--- config.mk ---
export PLATFORM = asap7
export DESIGN_NAME = data_memory_unit_flat
export DESIGN_NICKNAME = d
export VERILOG_FILES = /design/src/rtl/data_memory_unit_if.sv /design/src/rtl/data_memory_unit.sv /design/src/flat_wrapper.sv
export SDC_FILE = /design/constraint.sdc
export NUM_CORES = 1
export LEC_CHECK = 0
export ABC_AREA = 0
export BUFFER_PORTS_ARGS = -buffer_cell BUFx4_ASAP7_75t_R
export CAP_MARGIN = 20
export CORE_MARGIN = 1.2
export CORE_UTILIZATION = 40
export CORNER = WC
export CTS_CLUSTER_DIAMETER = 50
export DETAILED_ROUTE_END_ITERATION = 8
export PLACE_DENSITY = 0.62
export SYNTH_ARGS = -nofsm -noshare
export SYNTH_HDL_FRONTEND = slang
export SYNTH_SLANG_ARGS = --single-unit
--- constraint.sdc ---
# times in ps, capacitances in fF
create_clock -name clock -period 1030 [get_ports clock]
set_input_delay 51.5 -clock clock [delete_from_list [all_inputs] [get_ports clock]]
set_output_delay 51.5 -clock clock [all_outputs]
set_load 3 [all_outputs]
--- src/rtl/data_memory_unit_if.sv ---
// Request/response bus of the data memory: one request channel, read responses come back later.
interface data_memory_unit_if #(
    parameter int DATA_WIDTH = 18,
    parameter int ADDR_WIDTH = 11
);
    logic                  req;
    logic                  we;
    logic [ADDR_WIDTH-1:0] addr;
    logic [DATA_WIDTH-1:0] wdata;
    logic                  ready;
    logic                  rvalid;
    logic [DATA_WIDTH-1:0] rdata;
    logic                  err;
    logic                  busy;

    modport master (
        output req, we, addr, wdata,
        input  ready, rvalid, rdata, err, busy
    );

    modport slave (
        input  req, we, addr, wdata,
        output ready, rvalid, rdata, err, busy
    );
endinterface

--- src/rtl/data_memory_unit.sv ---
// Single-port word memory: writes land at acceptance, reads answer RD_LATENCY edges later.
// Backpressure: ready drops while a read is outstanding; requests seen then are dropped, not queued.
module data_memory_unit #(
    parameter int DATA_WIDTH = 18,
    parameter int ADDR_WIDTH = 11,
    parameter int DEPTH      = 16,
    parameter int RD_LATENCY = 2
) (
    input  logic                clock,
    input  logic                clear,
    data_memory_unit_if.slave   bus
);
    localparam int IDX_W = (DEPTH > 1) ? $clog2(DEPTH) : 1;
    localparam int CNT_W = 2;
    localparam logic [ADDR_WIDTH:0] DEPTH_L  = (ADDR_WIDTH+1)'(DEPTH);
    localparam logic [CNT_W-1:0]    CNT_LOAD = CNT_W'(RD_LATENCY - 1);

    typedef enum logic {IDLE, RD_WAIT} state_t;

    state_t                state_q, state_d;
    logic [CNT_W-1:0]      cnt_q, cnt_d;
    logic [IDX_W-1:0]      raddr_q, raddr_d;
    logic                  oor_q, oor_d;
    logic [DATA_WIDTH-1:0] rdata_q, rdata_d;
    logic                  rvalid_q, rvalid_d;
    logic                  err_q, err_d;
    logic                  mem_we;
    logic                  in_range;

    logic [DATA_WIDTH-1:0] mem [DEPTH];

    assign in_range = ({1'b0, bus.addr} < DEPTH_L);

    always_comb begin
        state_d  = state_q;
        cnt_d    = cnt_q;
        raddr_d  = raddr_q;
        oor_d    = oor_q;
        rdata_d  = rdata_q;
        rvalid_d = 1'b0;
        err_d    = 1'b0;
        mem_we   = 1'b0;
        case (state_q)
            IDLE: begin
                if (bus.req) begin
                    if (bus.we) begin
                        mem_we = in_range && clear;
                        err_d  = !in_range;
                    end else begin
                        raddr_d = bus.addr[IDX_W-1:0];
                        oor_d   = !in_range;
                        cnt_d   = CNT_LOAD;
                        state_d = RD_WAIT;
                    end
                end
            end
            RD_WAIT: begin
                if (cnt_q == '0) begin
                    // Out-of-range reads still complete on time, with zero data.
                    rdata_d  = oor_q ? '0 : mem[raddr_q];
                    rvalid_d = 1'b1;
                    err_d    = oor_q;
                    state_d  = IDLE;
                end else begin
                    cnt_d = cnt_q - 1'b1;
                end
            end
            default: state_d = IDLE;
        endcase
    end

    always_ff @(posedge clock or negedge clear) begin
        if (!clear) begin
            state_q  <= IDLE;
            cnt_q    <= '0;
            raddr_q  <= '0;
            oor_q    <= 1'b0;
            rdata_q  <= '0;
            rvalid_q <= 1'b0;
            err_q    <= 1'b0;
        end else begin
            state_q  <= state_d;
            cnt_q    <= cnt_d;
            raddr_q  <= raddr_d;
            oor_q    <= oor_d;
            rdata_q  <= rdata_d;
            rvalid_q <= rvalid_d;
            err_q    <= err_d;
        end
    end

    // Storage is deliberately left out of reset so a mid-read clear preserves contents.
    always_ff @(posedge clock) begin
        if (mem_we) begin
            mem[bus.addr[IDX_W-1:0]] <= bus.wdata;
        end
    end

    assign bus.ready  = (state_q == IDLE);
    assign bus.busy   = (state_q == RD_WAIT);
    assign bus.rvalid = rvalid_q;
    assign bus.rdata  = rdata_q;
    assign bus.err    = err_q;
endmodule

--- src/flat_wrapper.sv ---
// flat-port wrapper written by rule: the top's interface ports become plain ports
module data_memory_unit_flat 
#(
    parameter int DATA_WIDTH = 18,
    parameter int ADDR_WIDTH = 11,
    parameter int DEPTH      = 16,
    parameter int RD_LATENCY = 2
)
  (clock, clear, bus_req, bus_we, bus_addr, bus_wdata, bus_ready, bus_rvalid, bus_rdata, bus_err, bus_busy);
  data_memory_unit_if #(.DATA_WIDTH(DATA_WIDTH), .ADDR_WIDTH(ADDR_WIDTH)) bus_i ();
  input  logic clock;
  input  logic clear;
  input wire logic [$bits(bus_i.req)-1:0] bus_req;
  input wire logic [$bits(bus_i.we)-1:0] bus_we;
  input wire logic [$bits(bus_i.addr)-1:0] bus_addr;
  input wire logic [$bits(bus_i.wdata)-1:0] bus_wdata;
  output wire logic [$bits(bus_i.ready)-1:0] bus_ready;
  output wire logic [$bits(bus_i.rvalid)-1:0] bus_rvalid;
  output wire logic [$bits(bus_i.rdata)-1:0] bus_rdata;
  output wire logic [$bits(bus_i.err)-1:0] bus_err;
  output wire logic [$bits(bus_i.busy)-1:0] bus_busy;
  assign bus_i.req = bus_req;
  assign bus_i.we = bus_we;
  assign bus_i.addr = bus_addr;
  assign bus_i.wdata = bus_wdata;
  assign bus_ready = bus_i.ready;
  assign bus_rvalid = bus_i.rvalid;
  assign bus_rdata = bus_i.rdata;
  assign bus_err = bus_i.err;
  assign bus_busy = bus_i.busy;
  data_memory_unit #(.DATA_WIDTH(DATA_WIDTH), .ADDR_WIDTH(ADDR_WIDTH), .DEPTH(DEPTH), .RD_LATENCY(RD_LATENCY)) u_core (.clock(clock), .clear(clear), .bus(bus_i));
endmodule
==> reports/qor.txt, run 1 <==
Nets@finish - 1584
R2R depth - 6
Final HPWL DP - 2760 um
Setup bufs post-CTS - 0
Synth Area per Inst - 0.137 um^2
Final Critical Period - 654 ps
Storage element area - 94.6 um^2
Yosys cell types - 26
M2 Use GR - 23.0%
Avg WL per Cell - 2.72 um
Die Y - 25.2 um
Sequential share of the synthesized area - 45.4%
R2R Path Start - u_core.bus.busy
I/O Buffers - 54
Layout cell share with drive strength beyond 1 - 35.4%
PnR worst setup slack - 376 ps
Die Footprint - 637 um^2
Flop2flop setup slack - 376 ps
Tcrit/Tclk final - 63.5%
CTS Sinks - 316
Peak per-stage delay on the critical path - 143 ps
CTS Hold Bufs - 24
DRT iter0 DRCs - 356
GRT M3 Usage - 16.7%
Initial core utilization - 40.4%
FFs w/ async S/R, synth - 8.86%
Leading cell types by count after synthesis - NAND2x1, OA21x2, DFFHQNx1, BUFx2, AO33x2
Worst Path Class, Setup - flop to flop
Global Route Usage Sum - 8.68%
M2 WL - 2130 um
Post-DRT Antenna Nets - 0
Grt total ovfl - 0
Clock Root Buffer - BUFx8
Slew @ Worst Pin - 274 ps
Area leader, netlist - DFFHQNx1
Vias in the first global route - 12200
Req. time, crit path - 1127 ps
Final cell count without fillers - 1731
LEAKAGE - 2830 nW
CTS clk-pin slew, worst paths - 23 ps
Mapped Cells - 1527
CP max-delay cell - OR5x1
Area delta synth->final - 5.79%
RSZ-0062 raised after global routing - no
Top post-synthesis cells by area - DFFHQNx1, NAND2x1, OA21x2
Setup-failing EPs final - 0
Final setup TNS - 0 ps
Core Util, Final - 42.7%
Worst slack at placement - 385 ps
Cell Pwr Density - 2890 nW/um^2
Synthesized area - 209 um^2
Worst vdd ir - 1.05 mV
GPL Wtd Cong - 0.528
CP cell instances - NAND3x1, OR4x1, OR5x1, BUFx2, NAND2x1, OA21x2
M4 wire len - 381 um
Register bit total from synthesis - 316
Num CTS Buffers - 19
Slew Viols, Final - 0
Placed insts - 1671
Total I/O pin count - 55
H-tree depth reported by CTS - 1
Critical path buffer and inverter count - 1
Detailed Routing Iterations Pass 1 - 4
Via density - 7.96
Critical path's top delay family - simple AND/OR/NAND/NOR gates
Maximum clock frequency - 1.53 GHz
Crit path from - u_core.bus.busy
Worst Setup End Kind - flop
Arr. time, crit path - 752 ps
Max clock buf depth - 3
CTS tree - built
Crit-path max FO - 26
Clock latency on the worst-skew pair - 126 ps
Clock Skews - 12.5 ps
Rows - 84
Wire length on M3 - 2140 um
Most used routing layer - M2
Outcome - complete, no violations
Max-Cap Viols - 0
CTS resizes - 0
Vias after detailed routing - 13800
Global Route M4 Usage - 1.66%
Startpoint Class - flop
Area of the multi-input gates - 101 um^2
N_diodes - 0
Top-count cell post-synth - NAND2x1
Drt total wl - 4710 um
Reg2reg end - u_core.mem[0][8]
Maximum number of pins on one net before global-route repair - 75
DRC - 0
Core Box Area - 517 um^2
Ys Warns - 1
HP Class - input port to async pin
Filler cells - 2424
Slew HR - 14.4%
Final-report hold violation count - 0
First-pass GRT wire length - 7070 um
Top_reg_cell synth - DFFHQNx1
DIE WIDTH - 25.2 um
Top cell type's share of synthesized area - 40.3%
## flip-flops by register name, indices dropped and copies added (netlist names)
signal,flops
u_core.bus.rdata,18
u_core.raddr_q,4
u_core.mem,288
u_core.bus.err,1
u_core.bus.busy,1
u_core.bus.rvalid,1
u_core.cnt_q,2
u_core.oor_q,1
## routing by layer
layer / vias to the layer above / share of wire (%)
M7: - / 0
M6: 0 / 0
M5: 0 / 0.98
M4: 47 / 8.1
M3: 660 / 46
M2: 7913 / 45
M1: 5153 / -
## final cells by class
type,count,area share (%)
Tie cell,28,0.555
Sequential cell,316,42.9
Tap cell,168,2.22
Timing Repair Buffer,111,4.52
Clock inverter,2,0.0529
Multi-Input combinational cell,1042,46.0
Clock buffer,31,3.10
Inverter,33,0.687
## power breakdown
group	leakage [nW]	switching [mW]	internal [mW]
Combinational	1660	0.0889	0.0578
Sequential	1020	0.00330	0.283
Clock	143	0.0976	0.105
Total	2830	0.190	0.446
## logic make-up (layout without fill, tap and decap cells)
logic type,count (synthesis),after routing,share of synthesized area [%]
simple gates,619,619,26.1
compound gates,423,423,22.6
flops,316,316,45.4
buf+inv,168,177,5.97
other cells,1,28,0.0210
## worst max path at each step
| stage | slack (ps) | cells past startpoint | end |
|---|---|---|---|
| floorplan | 524 | 8 | u_core.mem[11][10] |
| global placement | 390 | 7 | u_core.mem[0][5] |
| detailed placement | 385 | 7 | u_core.mem[0][5] |
| CTS | 386 | 6 | u_core.mem[0][15] |
| global route | 356 | 6 | u_core.mem[0][10] |
| finish | 376 | 6 | u_core.mem[0][8] |
## stage by stage
stage,instance area [um^2],hold WS (ps),power [mW]
5_1_grt,221,4.83,0.655
3_5_place_dp,212,67.0,0.442
2_1_floorplan,210,23.3,0.416
6_report,221,0.467,0.638
4_1_cts,220,0.138,0.640
3_3_place_gp,212,66.5,0.443
## tightest hold or removal path: stages
cell and delay (ps):
BUFx2 19, BUFx4 39, BUFx2 63
## cell usage in the layout, fill, tap and decap left out
master / synthesis / layout
OA211x2: 1 / 1
AO221x1: 18 / 18
OR4x1: 8 / 8
DFFASRHQNx1: 28 / 28
AOI21x1: 1 / 1
NAND2x1: 581 / 581
BUFx16f: 0 / 16
NAND3x1: 1 / 1
BUFx3: 29 / 6
INVx3: 0 / 1
BUFx6f: 2 / 3
AND3x1: 2 / 2
DFFHQNx1: 288 / 288
TIEHIx1: 1 / 28
BUFx4: 0 / 54
BUFx4f: 9 / 4
OAI22x1: 1 / 1
AO21x1: 6 / 6
AND2x2: 10 / 10
NOR2x1: 2 / 2
BUFx8: 0 / 3
BUFx10: 0 / 1
OR2x2: 2 / 2
BUFx2: 94 / 55
OA21x2: 324 / 324
OR5x1: 1 / 1
INVx6: 0 / 1
OR3x1: 12 / 12
AO33x2: 72 / 72
INVx1: 32 / 33
No activity file was read; power rests on OpenSTA's default activity.
==> run 2: changes to the inputs <==
ABC_AREA = 1   (was 0)
PLACE_DENSITY = 0.64   (was 0.62)
clock period = 600 ps   (was 1030 ps; I/O delays follow)
==> reports/qor.txt, run 2 <==
Outcome - complete, no violations
FFs w/ async S/R, synth - 8.86%
GPL Wtd Cong - 0.544
Wire length on M3 - 2970 um
Clock share of power - 29.4%
Avg WL per Cell - 2.54 um
Initial core utilization - 40.5%
Top cell type's share of synthesized area - 32.6%
Area delta synth->final - 5.86%
Storage element area - 94.6 um^2
Clock latency on the worst-skew pair - 128 ps
Clock Root Buffer - BUFx8
Synthesized area - 257 um^2
Post-DRT Antenna Nets - 0
Final Critical Period - 526 ps
Slew Viols, Final - 0
Die Y - 27.8 um
Yosys cell types - 26
Core Box Area - 636 um^2
Most frequent cells in the layout - OAI21x1, INVx1, DFFHQNx1, NAND2x1, AOI21x1
Sw frac - 37.4%
Worst Path Class, Setup - flop to flop
DRT iter0 DRCs - 242
HP Class - input port to flop
Maximum clock frequency - 1.90 GHz
Die Footprint - 771 um^2
N_diodes - 0
Mapped Cells - 2054
Setup-failing EPs final - 0
Global Route Usage Sum - 9.27%
CTS clk-pin slew, worst paths - 24 ps
Sequential share of the synthesized area - 36.7%
Crit-path max FO - 33
Vias after detailed routing - 17500
Slew @ Worst Pin - 231 ps
Arr. time, crit path - 620 ps
Vias in the first global route - 15700
Max-Cap Viols - 0
Num CTS Buffers - 19
Worst Setup End Kind - flop
Cell Pwr Density - 4670 nW/um^2
Final total power - 1.27 mW
Pint - 0.793 mW
Cell area after layout - 273 um^2
CTS Sinks - 316
Rows - 93
CTS tree - built
Final setup TNS - 0 ps
Via density - 7.54
Worst vdd ir - 2.46 mV
Total I/O pin count - 55
Maximum number of pins on one net before global-route repair - 51
First-pass GRT wire length - 8980 um
Layout cell share with drive strength beyond 1 - 11.9%
Final HPWL DP - 3790 um
Register bit total from synthesis - 316
Comb power frac - 31.1%
Commonest non-fill, non-tap cell in the layout - OAI21x1
Leading cell types by count after synthesis - OAI21x1, INVx1, DFFHQNx1, NAND2x1, AOI21x1
Detailed Routing Iterations Pass 1 - 4
Net switching power figure - 0.475 mW
Top-count cell post-synth - OAI21x1
Synth Area per Inst - 0.125 um^2
Area post-placement - 263 um^2
Slew HR - 27.8%
DR top layer - M5
Grt total ovfl - 0
Largest register FFs - 288
LEAKAGE - 3540 nW
RSZ-0062 raised after global routing - no
Tcrit/Tclk final - 87.7%
Nets@finish - 2114
Area of the multi-input gates - 133 um^2
Seq pwr share - 39.6%
Req. time, crit path - 693 ps
Top_reg_cell synth - DFFHQNx1
DRC - 0
Drt total wl - 5910 um
H-tree depth reported by CTS - 1
Area leader, netlist - DFFHQNx1
Filler cells - 3106
Startpoint Class - flop
M4 wire len - 528 um
Top post-synthesis cells by area - DFFHQNx1, OAI21x1, NAND2x1
Final-report hold violation count - 0
Max clock buf depth - 3
Ys Warns - 1
Clock Skews - 11.2 ps
DIE WIDTH - 27.8 um
M2 WL - 2330 um
I/O Buffers - 54
==> run 2: changes by cell type in the layout (fill, tap and decap cells not counted), sizes merged, moves of 13 or more <==
cell,delta
AND2,+31
AO221,-18
AO33,-72
AOI21,+143
BUF,+36
INV,+310
NAND2,-342
NOR2,+60
OA21,-324
OAI21,+704
OR2,+13
==> run 2: layer usage <==
layer / vias to the layer above / track usage, %
M7: - / 0
M6: 0 / 0
M5: 0 / 1.08
M4: 81 / 1.66
M3: 848 / 19.5
M2: 10100 / 22.6
M1: 6555 / -
==> run 2: cell families after synthesis <==
family	share of synthesized area, %
AO/OA/AOI/OAI	38.7
buffers and inverters	11.5
AND/OR/NAND/NOR	13.1
flip-flops	36.7
other	0.0170
==> run 2: through the flow <==
step / util, % / setup WS (ps) / cells / hold WS (ps)
after floorplan: - / 135 / 2081 / 1.75
after global placement: 41.4 / 101 / 2275 / 87.1
after detailed placement: 41.4 / 92.0 / 2275 / 85.4
after CTS: 42.8 / 81.6 / 2324 / 0.744
after global routing: 42.9 / 56.8 / 2326 / 1.23
final: 42.9 / 73.6 / 2326 / 7.26
==> run 2: final cells by class <==
cell class / count / share of cell area [%]
well taps: 233 / 2.49
tie cells: 28 / 0.449
clock inverters: 4 / 0.139
flip-flops and latches: 316 / 34.7
multi-input cells: 1226 / 48.9
clock buffers: 29 / 2.65
repair buffers: 149 / 5.08
inverters: 341 / 5.56
==> run 2: critical path, stage by stage (launching register included) <==
cell and delay, ps:
DFFASRHQNx1 99, AND2x4 45, AND3x1 85, NAND3x2 69
BUFx3 108, OAI21x1 41, OAI21x1 18
==> run 2: repair_timing <==
action / 4_1_cts / 5_1_grt
endpoints found under the hold margin: 36 / 0
setup buffers: 0 / 0
hold buffers: 16 / 0
gates resized for setup: 0 / 0
==> run 2: power by group through the flow <==
stage,registers [mW],clock network [mW],logic (mW)
detailed placement,0.520,0,0.391
global route,0.504,0.392,0.412
finish,0.503,0.374,0.395
CTS,0.504,0.378,0.394
global placement,0.519,0,0.391
floorplan,0.517,0,0.319
==> run 2: worst paths after layout <==
check	startpoint	to	slack [ps]	cells past startpoint
max reg2reg	u_core.bus.busy	u_core.mem[13][11]	74	6
min	bus_addr[0]	u_core.raddr_q[0]	7	4
min reg2reg	u_core.mem[6][3]	u_core.mem[6][3]	90	3
max in group asynchronous	clear	u_core.bus.rdata[10]	520	4
min in group asynchronous	clear	u_core.bus.rvalid	23	4
max	u_core.bus.busy	u_core.mem[13][11]	74	6
